--- config.mk ---
export PLATFORM = ihp-sg13g2
export DESIGN_NAME = xadc_drp_responder
export DESIGN_NICKNAME = d
export VERILOG_FILES = /design/src/rtl/xadc_drp_responder.sv
export SDC_FILE = /design/constraint.sdc
export NUM_CORES = 1
export LEC_CHECK = 0
export BUFFER_PORTS_ARGS = -buffer_cell sg13g2_buf_2
export CAP_MARGIN = 40
export CORE_ASPECT_RATIO = 0.5
export CORE_UTILIZATION = 41
export CTS_CLUSTER_SIZE = 8
export DETAILED_ROUTE_END_ITERATION = 10
export GPL_TIMING_DRIVEN = 0
export PLACE_DENSITY_LB_ADDON = 0.25
export SLEW_MARGIN = 25
export SYNTH_ARGS = -nofsm -noshare
export SYNTH_HDL_FRONTEND = slang
export SYNTH_SLANG_ARGS = --single-unit
--- constraint.sdc ---
create_clock -name clk -period 1.6 [get_ports clk]
set_input_delay 0.08 -clock clk [delete_from_list [all_inputs] [get_ports clk]]
set_output_delay 0.08 -clock clk [all_outputs]
set_load 0.02 [all_outputs]
--- src/rtl/xadc_drp_responder.sv ---
// xadc_drp_responder: behavioural stand-in for the XADC DRP port and a
// two-channel (VAUX0/VAUX1) conversion sequencer. Test samples are captured
// left-justified on a fixed cadence, and DRP reads/writes are answered with a
// one-cycle drdy pulse after a fixed latency.
module xadc_drp_responder #(
    parameter int         CONV_CYCLES = 26,
    parameter int         DRP_LATENCY = 4,
    parameter logic [6:0] CH0_ADDR    = 7'h10,
    parameter logic [6:0] CH1_ADDR    = 7'h11,
    parameter logic [6:0] CFG_ADDR    = 7'h41
) (
    input  logic        clk,
    input  logic        clr_n,
    input  logic [11:0] sample_a0,
    input  logic [11:0] sample_a1,
    input  logic        den_in,
    input  logic [6:0]  daddr_in,
    input  logic        dwe_in,
    input  logic [15:0] di_in,
    output logic [15:0] do_out,
    output logic        drdy_out,
    output logic        eoc_out,
    output logic        eos_out,
    output logic [4:0]  channel_out,
    output logic        busy_out,
    output logic        proto_err_out
);

    localparam int            CW       = $clog2(CONV_CYCLES);
    localparam logic [CW-1:0] CNT_LAST = CW'(CONV_CYCLES - 1);
    localparam logic [CW-1:0] CNT_ONE  = CW'(1);
    localparam logic [3:0]    LAT_LOAD = 4'(DRP_LATENCY - 1);

    typedef enum logic [1:0] {
        ST_IDLE = 2'd0,
        ST_WAIT = 2'd1,
        ST_RESP = 2'd2
    } drp_state_t;

    // Sequencer state
    logic [CW-1:0] cnt_r;
    logic          cur_r;          // 0 = CH0 (switch), 1 = CH1 (feed)
    logic [15:0]   result0_r;
    logic [15:0]   result1_r;
    logic [15:0]   cfg_r;
    logic          eoc_r;
    logic          eos_r;
    logic [4:0]    channel_r;
    logic          busy_r;

    // DRP state
    drp_state_t    state_r;
    drp_state_t    state_s;
    logic [3:0]    lat_r;
    logic [6:0]    addr_r;
    logic          we_r;
    logic [15:0]   di_r;
    logic [15:0]   do_r;
    logic          drdy_r;
    logic          perr_r;

    // Response-edge controls (comb)
    logic          resp_go_s;
    logic [6:0]    req_addr_s;
    logic          req_we_s;
    logic [15:0]   req_di_s;
    logic [15:0]   rd_data_s;

    // Conversion cadence: count, capture sample, pulse eoc/eos, toggle channel
    always_ff @(posedge clk or negedge clr_n) begin
        if (!clr_n) begin
            cnt_r     <= '0;
            cur_r     <= 1'b0;
            result0_r <= 16'h0000;
            result1_r <= 16'h0000;
            eoc_r     <= 1'b0;
            eos_r     <= 1'b0;
            channel_r <= 5'h00;
            busy_r    <= 1'b0;
        end else begin
            // busy drops while paused and for the cycle right after an eoc
            busy_r <= ~cfg_r[0] & ~eoc_r;
            if (cfg_r[0]) begin
                eoc_r <= 1'b0;
                eos_r <= 1'b0;
            end else if (cnt_r == CNT_LAST) begin
                cnt_r     <= '0;
                cur_r     <= ~cur_r;
                eoc_r     <= 1'b1;
                eos_r     <= cur_r;
                channel_r <= cur_r ? CH1_ADDR[4:0] : CH0_ADDR[4:0];
                if (cur_r) begin
                    result1_r <= {sample_a1, 4'b0000};
                end else begin
                    result0_r <= {sample_a0, 4'b0000};
                end
            end else begin
                cnt_r <= cnt_r + CNT_ONE;
                eoc_r <= 1'b0;
                eos_r <= 1'b0;
            end
        end
    end

    // DRP FSM state register
    always_ff @(posedge clk or negedge clr_n) begin
        if (!clr_n) begin
            state_r <= ST_IDLE;
        end else begin
            state_r <= state_s;
        end
    end

    // DRP FSM next-state logic
    always_comb begin
        state_s = state_r;
        case (state_r)
            ST_IDLE: begin
                if (den_in) begin
                    state_s = (DRP_LATENCY == 1) ? ST_RESP : ST_WAIT;
                end else begin
                    state_s = ST_IDLE;
                end
            end
            ST_WAIT: begin
                if (lat_r <= 4'd1) begin
                    state_s = ST_RESP;
                end else begin
                    state_s = ST_WAIT;
                end
            end
            ST_RESP: state_s = ST_IDLE;
            default: state_s = ST_IDLE;
        endcase
    end

    // DRP FSM outputs: response strobe and read-data selection
    always_comb begin
        resp_go_s = (state_s == ST_RESP);
        // single-cycle latency responds straight from the incoming request
        if (state_r == ST_IDLE) begin
            req_addr_s = daddr_in;
            req_we_s   = dwe_in;
            req_di_s   = di_in;
        end else begin
            req_addr_s = addr_r;
            req_we_s   = we_r;
            req_di_s   = di_r;
        end
        if (req_addr_s == CH0_ADDR) begin
            rd_data_s = result0_r;
        end else if (req_addr_s == CH1_ADDR) begin
            rd_data_s = result1_r;
        end else if (req_addr_s == CFG_ADDR) begin
            rd_data_s = cfg_r;
        end else begin
            rd_data_s = 16'h0000;
        end
    end

    // Request capture and latency countdown
    always_ff @(posedge clk or negedge clr_n) begin
        if (!clr_n) begin
            lat_r  <= 4'd0;
            addr_r <= 7'h00;
            we_r   <= 1'b0;
            di_r   <= 16'h0000;
        end else if ((state_r == ST_IDLE) && den_in) begin
            lat_r  <= LAT_LOAD;
            addr_r <= daddr_in;
            we_r   <= dwe_in;
            di_r   <= di_in;
        end else if (state_r == ST_WAIT) begin
            lat_r <= lat_r - 4'd1;
        end else begin
            lat_r <= lat_r;
        end
    end

    // Response edge: drdy, read data, config write, sticky protocol error
    always_ff @(posedge clk or negedge clr_n) begin
        if (!clr_n) begin
            drdy_r <= 1'b0;
            do_r   <= 16'h0000;
            cfg_r  <= 16'h0000;
            perr_r <= 1'b0;
        end else begin
            drdy_r <= resp_go_s;
            if (resp_go_s && !req_we_s) begin
                do_r <= rd_data_s;
            end else if (resp_go_s && (req_addr_s == CFG_ADDR)) begin
                cfg_r <= req_di_s;
            end else begin
                do_r <= do_r;
            end
            if (den_in && (state_r != ST_IDLE)) begin
                perr_r <= 1'b1;
            end else begin
                perr_r <= perr_r;
            end
        end
    end

    assign do_out        = do_r;
    assign drdy_out      = drdy_r;
    assign eoc_out       = eoc_r;
    assign eos_out       = eos_r;
    assign channel_out   = channel_r;
    assign busy_out      = busy_r;
    assign proto_err_out = perr_r;

endmodule

Yosys cells after proc, flatten, opt, wreduce, memory -nomap -nowiden
Cells that the tools add are included.
- shift-type cells: 0
- reduce and logical (&&, ||, !) cells: 12
- order comparisons: 1
- bitwise gates (word level): 5
- $add $sub $neg: 2
- div/mod/pow operators: 0
- multipliers: 0
- eq/ne operators: 6
- multiplexer cells: 17
- operators by type and width (operator ; count):
    $mux 16 ; 4
    $eq 7x5->1 const B ; 2
    $mux 4 ; 2
    $eq 7x7->1 const B ; 1
    $mux 1 ; 7
    $mux 7 ; 1
    $reduce_and 3->1 ; 2
    $add 5x1->5 const B ; 1
    $eq 5x5->1 const B ; 1
    $mux 5 ; 1
    $le 4x1->1 const B ; 1
    $logic_and 1x1->1 ; 4
    $not 1->1 ; 4
    $pmux 2 s2 ; 1
    $reduce_and 2->1 ; 2
    $reduce_bool 2->1 ; 2
    $sub 4x1->4 const B ; 1
    $eq 2x1->1 const B ; 1
    $eq 2x2->1 const B ; 1
    $logic_not 2->1 ; 1
    $mux 2 ; 1
    $and 1x1->1 ; 1
    $logic_not 1->1 ; 1
- latch bits: 0
- memories kept: 0
- bits of input ports: 51
- memory bits (writable): 0
- bits in read-only memories: 0
- output and inout port bits: 26
- word-level logic and storage cells: 60
- flip-flop bits (word level): 102

Longest topological paths before layout
Gate-level depths: netlist (run 1).
- depth after elaboration: 7
- gate-level depth with buffers: 8
- gate-level depth less buffers: 5

Worst setup path before layout (run 1)
OpenSTA, ideal clock, no wires.
- path type: reg2reg
- from: register drdy_out (netlist name)
- to: register cfg_r[15]
- period minus slack after synthesis: 1233 ps
- stages on the path, launching flop included: 8
- setup time: 122 ps
- data required time: 1478 ps
- setup slack: 367 ps
- arrival: 1112 ps
- buffers on the path: 3
- cell sequence: dfrbpq_1 or2_1 buf_2 mux2_1 nand3_1 buf_4 buf_8 mux2_1
- RTL lines (item ; RTL line ; RTL):
    end signal, assigned ; 192 ; cfg_r <= req_di_s;
    end, declared ; 45 ; logic [15:0] cfg_r;

Worst setup path after layout (run 1)
- from: register addr_r[3]
- to: register cfg_r[6]
- longest elaborated chain between the ends: 4
- RTL lines (item ; RTL line ; RTL):
    start, declared ; 55 ; logic [6:0] addr_r;
    start signal, assigned ; 170 ; addr_r <= daddr_in;
    $mux 7 ; 141 ; if (state_r == ST_IDLE) begin
    $eq 7x7->1 ; 191 ; end else if (resp_go_s && (req_addr_s == CFG_ADDR)) begin
    $logic_and 1x1->1 ; 191 ;
    $reduce_and 2->1 (no source line) ; n/a ;
No other way between the ends.
A chain may end at the register's enable or synchronous reset.

==> results of run 1 <==
## power by group through the flow
stage | combinational, mW | sequential [mW] | clock (mW)
2_1_floorplan | 1.33 | 5.08 | 0
3_3_place_gp | 1.91 | 5.05 | 0
3_5_place_dp | 2.06 | 5.05 | 0
4_1_cts | 2.16 | 5.03 | 2.30
5_1_grt | 2.42 | 5.11 | 2.40
6_report | 2.20 | 5.03 | 2.28
## cell type report
class	count	area, sq um
clock inverters	14	76.2
clock buffers	17	749
repair buffers	167	1850
tie cells	3	21.8
fillers	912	7910
flip-flops and latches	98	4800
multi-input cells	214	2900
plain buffers	22	270
inverters	29	160
## cells in the mapped netlist, drive strengths merged
master	count	area [sq um]
a21o	12	152
a21oi	13	118
a221oi	10	145
a22oi	7	75.9
and4	2	29.0
buf	22	243
dfrbpq	98	4800
inv	29	160
mux2	82	1490
nand2	6	47.2
nand2b	5	45.4
nand3	9	81.6
nand3b	1	12.7
nand4	2	21.8
nor2	17	127
nor2b	6	61.7
nor3	4	43.5
nor4	15	174
o21ai	13	118
or2	4	39.9
or4	2	29.0
tielo	1	7.26
xnor2	3	43.5
xor2	1	14.5
## registers in the layout, summed over array words and instances (netlist names), 2 cells and up
| register | cells |
|---|---|
| do_out | 16 |
| addr_r | 7 |
| lat_r | 4 |
| channel_out | 2 |
| cnt_r | 5 |
| cfg_r | 16 |
| result1_r | 12 |
| di_r | 16 |
| result0_r | 12 |
## routing by layer
metal	GRT usage	vias up	wire [um]
Metal2	0.168	1518	8330
Metal3	0.115	73	7340
Metal1	-	1757	-
Metal4	0.000431	0	412
Metal5	0	-	0
## stage by stage
stage,area (sq um),cells
3_3_place_gp,8760,439
5_1_grt,10800,564
6_report,10800,564
2_1_floorplan,8100,366
4_1_cts,10700,557
3_5_place_dp,9020,475
## worst max-delay path, delay by kind of cell, from the launching register on
family | cells | cell delay [ns]
simple gates | 4 | 0.61
mux | 1 | 0.14
buf+inv | 4 | 0.44
flops | 1 | 0.18
## kinds of logic after synthesis
family | synth area share
flip-flops | 0.594
multiplexers | 0.185
AND/OR/NAND/NOR | 0.0882
AO/OA/AOI/OAI | 0.0754
buffers and inverters | 0.0498
XOR/XNOR | 0.00718
other | 0.000898
## how the worst min path moves through the flow
stage | start | to | slack, ns | cells after the start
floorplan | clr_n | addr_r[0]$_DFFE_PN0P_ | 0.18 | 0
global placement | eoc_out$_DFF_PN0_ | busy_out$_DFF_PN0_ | 0.24 | 1
detailed placement | eoc_out$_DFF_PN0_ | busy_out$_DFF_PN0_ | 0.25 | 1
CTS | eoc_out$_DFF_PN0_ | busy_out$_DFF_PN0_ | 0.26 | 1
global route | eoc_out$_DFF_PN0_ | busy_out$_DFF_PN0_ | 0.27 | 1
finish | eoc_out$_DFF_PN0_ | busy_out$_DFF_PN0_ | 0.25 | 1
## what timing repair did
| item | 4_1_cts | 5_1_grt |
|---|---|---|
| pin swaps | 1 | 4 |
| setup buffers | 2 | 7 |
| hold buffers | 49 | 0 |
| gates resized for setup | 9 | 14 |
| setup endpoints to repair | 47 | 45 |
| hold endpoints to repair | 49 | 0 |
==> results.txt, run 1 <==
The run finished, with violations left. The checks that failed: max-fanout violations. The worst setup path endpoint is cfg_r[6]$_DFFE_PN0P_. The power per unit of standard cell area came out at 878 nW/um^2. The net count of the finished layout is 603.

STA classifies the critical path endpoint as a register. The routed via count is 3348. The internal portion of total power is ~7.4 mW. The synthesized design contains 98 register bits. The tapcell count came out at 0. The worst register-to-register path begins at addr_r[3]$_DFFE_PN0P_. The register clock-pin slew on the reported worst setup and hold paths is 0.03 ns.

Measured on the finished design, the core utilization comes to 0.578. The most critical setup path has its startpoint at addr_r[3]$_DFFE_PN0P_. The worst max-slew margin expressed relative to the limit is 0.891. The violation count after the first detailed-routing iteration is 198. The type of origin of the critical path is a register. The die covers 31400 sq um. The maximum number of pins on one net before global-route repair is 17.

The global-route wire length before repair came out at around 24 mm. The max-slew violation count came to 0. The reg2reg setup slack is 0.12 ns. The I/O pin count is 77. The final count of hold timing violations was 0. The clock sink count came out at 98. The worst-case hold slack is 0.248 ns.

Buffers inserted during clock tree synthesis total 17. The maximum fanout count along the critical path came out at 8. The leakage power is 593 nW.

The die is 134 um tall. The x dimension of the die came out at 234 um. For this run, the top clock speed supported by timing is 675 MHz.

The average vias per placed instance came out at 5.94. The clock latency at the later pin of the worst-skew pair came out at 0.30 ns. The setup path with the least slack is of type register to register. The synthesized area came out at between 8000 and 9000 sq um.

The cell sitting at the root of the clock tree is a sg13g2_buf_8. The number of optimization iterations in the first detailed-route pass came out at 4. The total wirelength of the detailed-routed design came out at 16.1 mm. The stage delay of the slowest cell on the critical path came out at 0.23 ns. After layout, the worst setup slack is between 0.1 and 0.15 ns. The relative area change from synthesis to final layout is 33.9%.

The antenna violation net count after detailed routing came out at 0. The number of placement rows is 25. The largest individual stage delay along the critical path comes from the cell sg13g2_or4_1. The number of warnings issued by yosys came out at 1. The gate count after technology mapping is approximately 360. The switching power is 2.11 mW. Dividing the detail-routed wire length by the instance count gives between 20 and 30 um.

The maximum count of clock buffers along a single path is 2. The average instance area after synthesis is 22.2 sq um. For this run, the total global-route usage over all layers was measured as 0.0691. At the placement stage, the worst setup path has a slack of -0.278 ns.

The leading cell type in the layout, fill and taps excluded is sg13g2_dfrbpq_1. The count of buffers inserted at the top-level ports is 73. The share of post-route cells with drive strength above 1 came out at 0.220. The post-route setup TNS is 0 ns. The HPWL after detailed placement is 12.2 mm. The core area came out at 18700 sq um. The sum of internal, switching and leakage power came out at 9.51 mW. The initial antenna violation count is 0. The number of global-route vias before repair came to 3590. The worst supply voltage drop on vdd is 8110 uV. Leaving out fill and tap cells, the most frequent cells in the layout are sg13g2_dfrbpq_1, sg13g2_mux2_1, sg13g2_buf_2.

The count of endpoints failing setup in the final report is 0. The signal on the critical path passes through or4_1, buf_1, nor3_2, or2_2, nand3_1, buf_8, buf_8, buf_4, mux2_1. The part of the cycle the worst path needs came out at 0.926.

Of the total power, the share spent switching nets is 0.222. The placer congestion estimate is just under 0.5. The actual slew at the worst max-slew pin is 0.274 ns.

In this run the critical register-to-register path is captured at cfg_r[6]$_DFFE_PN0P_. The routed design could run at a clock period as short as roughly 1.5 ns. At the worst endpoint, the required time is 1.77 ns. The max-capacitance violation count is 0. The initial utilization of the core area, before any placement, comes to 0.431. The combinational fraction of design power came out at 0.232. The sequential fraction of design power came out at 0.529.

The worst setup skew after layout is 0.00871 ns. The path depth of the worst reg2reg path came out at 9. Of the synthesized area, sequential elements account for 0.594. The max-fanout violation count is 1. Setup repair after global routing left no endpoint under its margin. The number of different library cells in the post-synthesis netlist is 35.

The number of antenna diodes in the final layout is 0. After global routing the overflow that remains totals 0. The number of H-tree branching levels is 4.

TritonCTS built the clock tree. The worst hold path belongs to the class register to register. The part of the total power dissipated in the clock network is 0.240. The arrival time reported for the critical path endpoint is roughly 1.7 ns. Among the stages of the critical path, the cell type that occurs most often is sg13g2_buf_8. The number of remaining DRC errors came out at 0.
(Power assumes the default switching activity.)
==> inputs of run 2 (changes only) <==
Settings changed: CELL_PAD_IN_SITES_DETAIL_PLACEMENT set to 1, CELL_PAD_IN_SITES_GLOBAL_PLACEMENT set to 2, CORE_UTILIZATION 41 to 40.
==> run 2 against run 1 <==
The flow still finishes with violations (max-fanout violations). Utilization shrank 3.0 points. Cell count shrank 0.35%. Global-route usage grew 0.64 points. Die area grew 2.0%. Largest cell class unchanged. Critical path type unchanged. Via count shrank 0.12%. Combinational power grew 2%.
==> results.txt, run 2 (synthesis results as in run 1) <==
The actual slew at the worst max-slew pin came out at 0.299 ns. The finished cells cover 10800 sq um. The global-route wire length before repair is 27.1 mm. The floorplan step defined a die boundary enclosing 32000 sq um. During I/O placement, the number of pins put on the boundary was 77. TritonCTS built the clock tree. The total congestion overflow came out at 0. Leaving out fill and tap cells, the most frequent cells in the layout are sg13g2_dfrbpq_1, sg13g2_buf_2, sg13g2_mux2_1.

The post-route setup TNS came out at 0 ns. The y dimension of the die is 136 um. Traced cell by cell, the critical path runs through or4_1, buf_1, buf_1, buf_1, nor4_1, a21o_1, a221oi_1, a21oi_1.

The maximum count of clock buffers along a single path is 2. Summed over all cells, the static leakage comes to 600 nW. The stage delay of the slowest cell on the critical path is 0.28 ns. The final count of hold timing violations is 0. The core area came out at 19700 sq um.

The maximum clock rate is 675 MHz. The reg2reg setup slack is roughly 0.12 ns. The area occupied by multi-input gates is 2910 sq um. The worst path needs 1.48 ns of the cycle, external delays included. The flow inserted 0 tap cells. The wire length per cell after detailed routing is between 30 and 40 um. The power per unit of standard cell area is between 800 and 900 nW/um^2. The critical path in this run is classified as register to register. The worst setup skew after layout is 0.00868 ns. The number of clock buffers added by TritonCTS is 17. By instance count, the cell type seen most on the critical path is sg13g2_buf_1.

The data required time of the critical path came out at 1.77 ns. The type of origin of the critical path is a register. The detail route stage leaves a number of antenna-violating nets equal to 0.

After filler insertion, the fill cell instance count of the layout stands at about 1200. The leading cell type in the layout, fill and taps excluded is sg13g2_dfrbpq_1. The H-tree generated during clock tree synthesis spans 4 levels. The worst register-to-register path begins at addr_r[3]$_DFFE_PN0P_. The antenna cell count came out at 0.

The x dimension of the die is ~240 um. STA classifies the critical path endpoint as a register. The root buffer cell chosen for the clock tree is sg13g2_buf_8.

The arrival time reported for the critical path endpoint is 1.65 ns. The placer congestion estimate came out at 0.500. The number of global-route vias before repair came out at 3828. The register cell area after layout is slightly below 5000 sq um. For this block, the initial DRC count from the detailed router was 162. The final reports fail on max-fanout violations. Of all nets on the critical path, the largest fanout is 8. Setup repair after global routing left no endpoint under its margin. The critical path starts at addr_r[3]$_DFFE_PN0P_. The path class of the tightest hold or removal check is register to register.

Among all stages on the critical path, the largest delay is contributed by sg13g2_nor4_1. The worst max-slew margin expressed relative to the limit is 0.881. The number of placement rows came out at 26.

The clock latency at the later pin of the worst-skew pair is 0.30 ns. In the routed layout, each cell is associated on average with a via count of about 6. The number of optimization iterations in the first detailed-route pass is 4. The routed via count came out at 3344. In the routed design, unresolved DRC markers number 0. The net total in the final layout is 601. The maximum number of pins on one net before global-route repair came out at 17. The part of the cycle the worst path needs is 0.926.

The initial core utilization came out at 0.410. The overall track demand over capacity in global routing is 0.0755. The total wirelength of the detailed-routed design came out at 17.7 mm. At the end of the flow the core is filled with cells to 0.548. The max-fanout violation count is 1. The initial antenna violation count came to 0. The share of post-route cells with drive strength above 1 is 0.221.

Setup violations remaining at the end of the flow were counted as 0. The clock sink count came out at 98. The placed wire-length estimate is 13.4 mm. The cell area after placement came out at 9010 sq um.

The flow ran to the end, but the final reports show violations. Clock-pin slew was measured on the worst setup and hold paths at around 0.03 ns. The count of buffers inserted at the top-level ports came out at 73.

The max-capacitance violation count is 0. The worst supply voltage drop on vdd came out at ~18000 uV. The max-slew violation count came to 0. The startpoint identified for the worst hold timing path is eoc_out$_DFF_PN0_. Compared with the post-synthesis result, the final layout area differs by 33.6%.
==> run 2: layout make-up <==
cell class / instances / share of cell area
flip-flops and latches: 98 / 0.445
multi-input cells: 214 / 0.269
repair buffers: 165 / 0.169
clock buffers: 17 / 0.0694
plain buffers: 22 / 0.0235
inverters: 29 / 0.0148
clock inverters: 14 / 0.00706
tie cells: 3 / 0.00202
==> run 2: metrics by stage <==
step / hold WS, ns / power (mW) / setup WS [ns] / std cells
floorplan: 0.177 / 6.41 / 0.367 / 366
global placement: 0.237 / 6.95 / 0.0843 / 439
detailed placement: 0.241 / 7.17 / -0.311 / 474
CTS: 0.250 / 9.62 / 0.0190 / 556
global route: 0.261 / 10.0 / 0.00110 / 562
finish: 0.250 / 9.61 / 0.119 / 562
==> run 2: metal layers <==
layer   wire length (um)  up-vias  global-route usage
Metal1                 -     1756                   -
Metal2              9830     1555               0.188
Metal3              7770       33               0.122
Metal4               136        0                   0
Metal5                 0        -                   0
==> run 2: final timing paths <==
check	to	cells past startpoint
min	busy_out$_DFF_PN0_	1
max in group asynchronous	addr_r[6]$_DFFE_PN0P_	4
max	do_out[10]$_DFFE_PN0P_	8
min in group asynchronous	result1_r[10]$_DFFE_PN0P_	3
max reg2reg	do_out[10]$_DFFE_PN0P_	8
min reg2reg	busy_out$_DFF_PN0_	1
==> run 2: power breakdown <==
part / internal, mW / switching [mW]
combinational: 1.21 / 1.04
sequential: 4.65 / 0.406
clock: 1.52 / 0.777
total: 7.39 / 2.22
==> run 2: worst max-delay path: cells and delay by family, from the launching register on <==
family,cells,cell delay (ns)
AND/OR/NAND/NOR,2,0.48
flip-flops,1,0.18
AO/OA/AOI/OAI,3,0.28
buffers and inverters,3,0.41
==> run 2: repair_timing <==
action,4_1_cts,5_1_grt
gates resized for setup,14,7
pin swaps,1,2
setup buffers,2,6
endpoints found under the setup margin,49,28
hold endpoints to repair,49,0
hold buffers,49,0
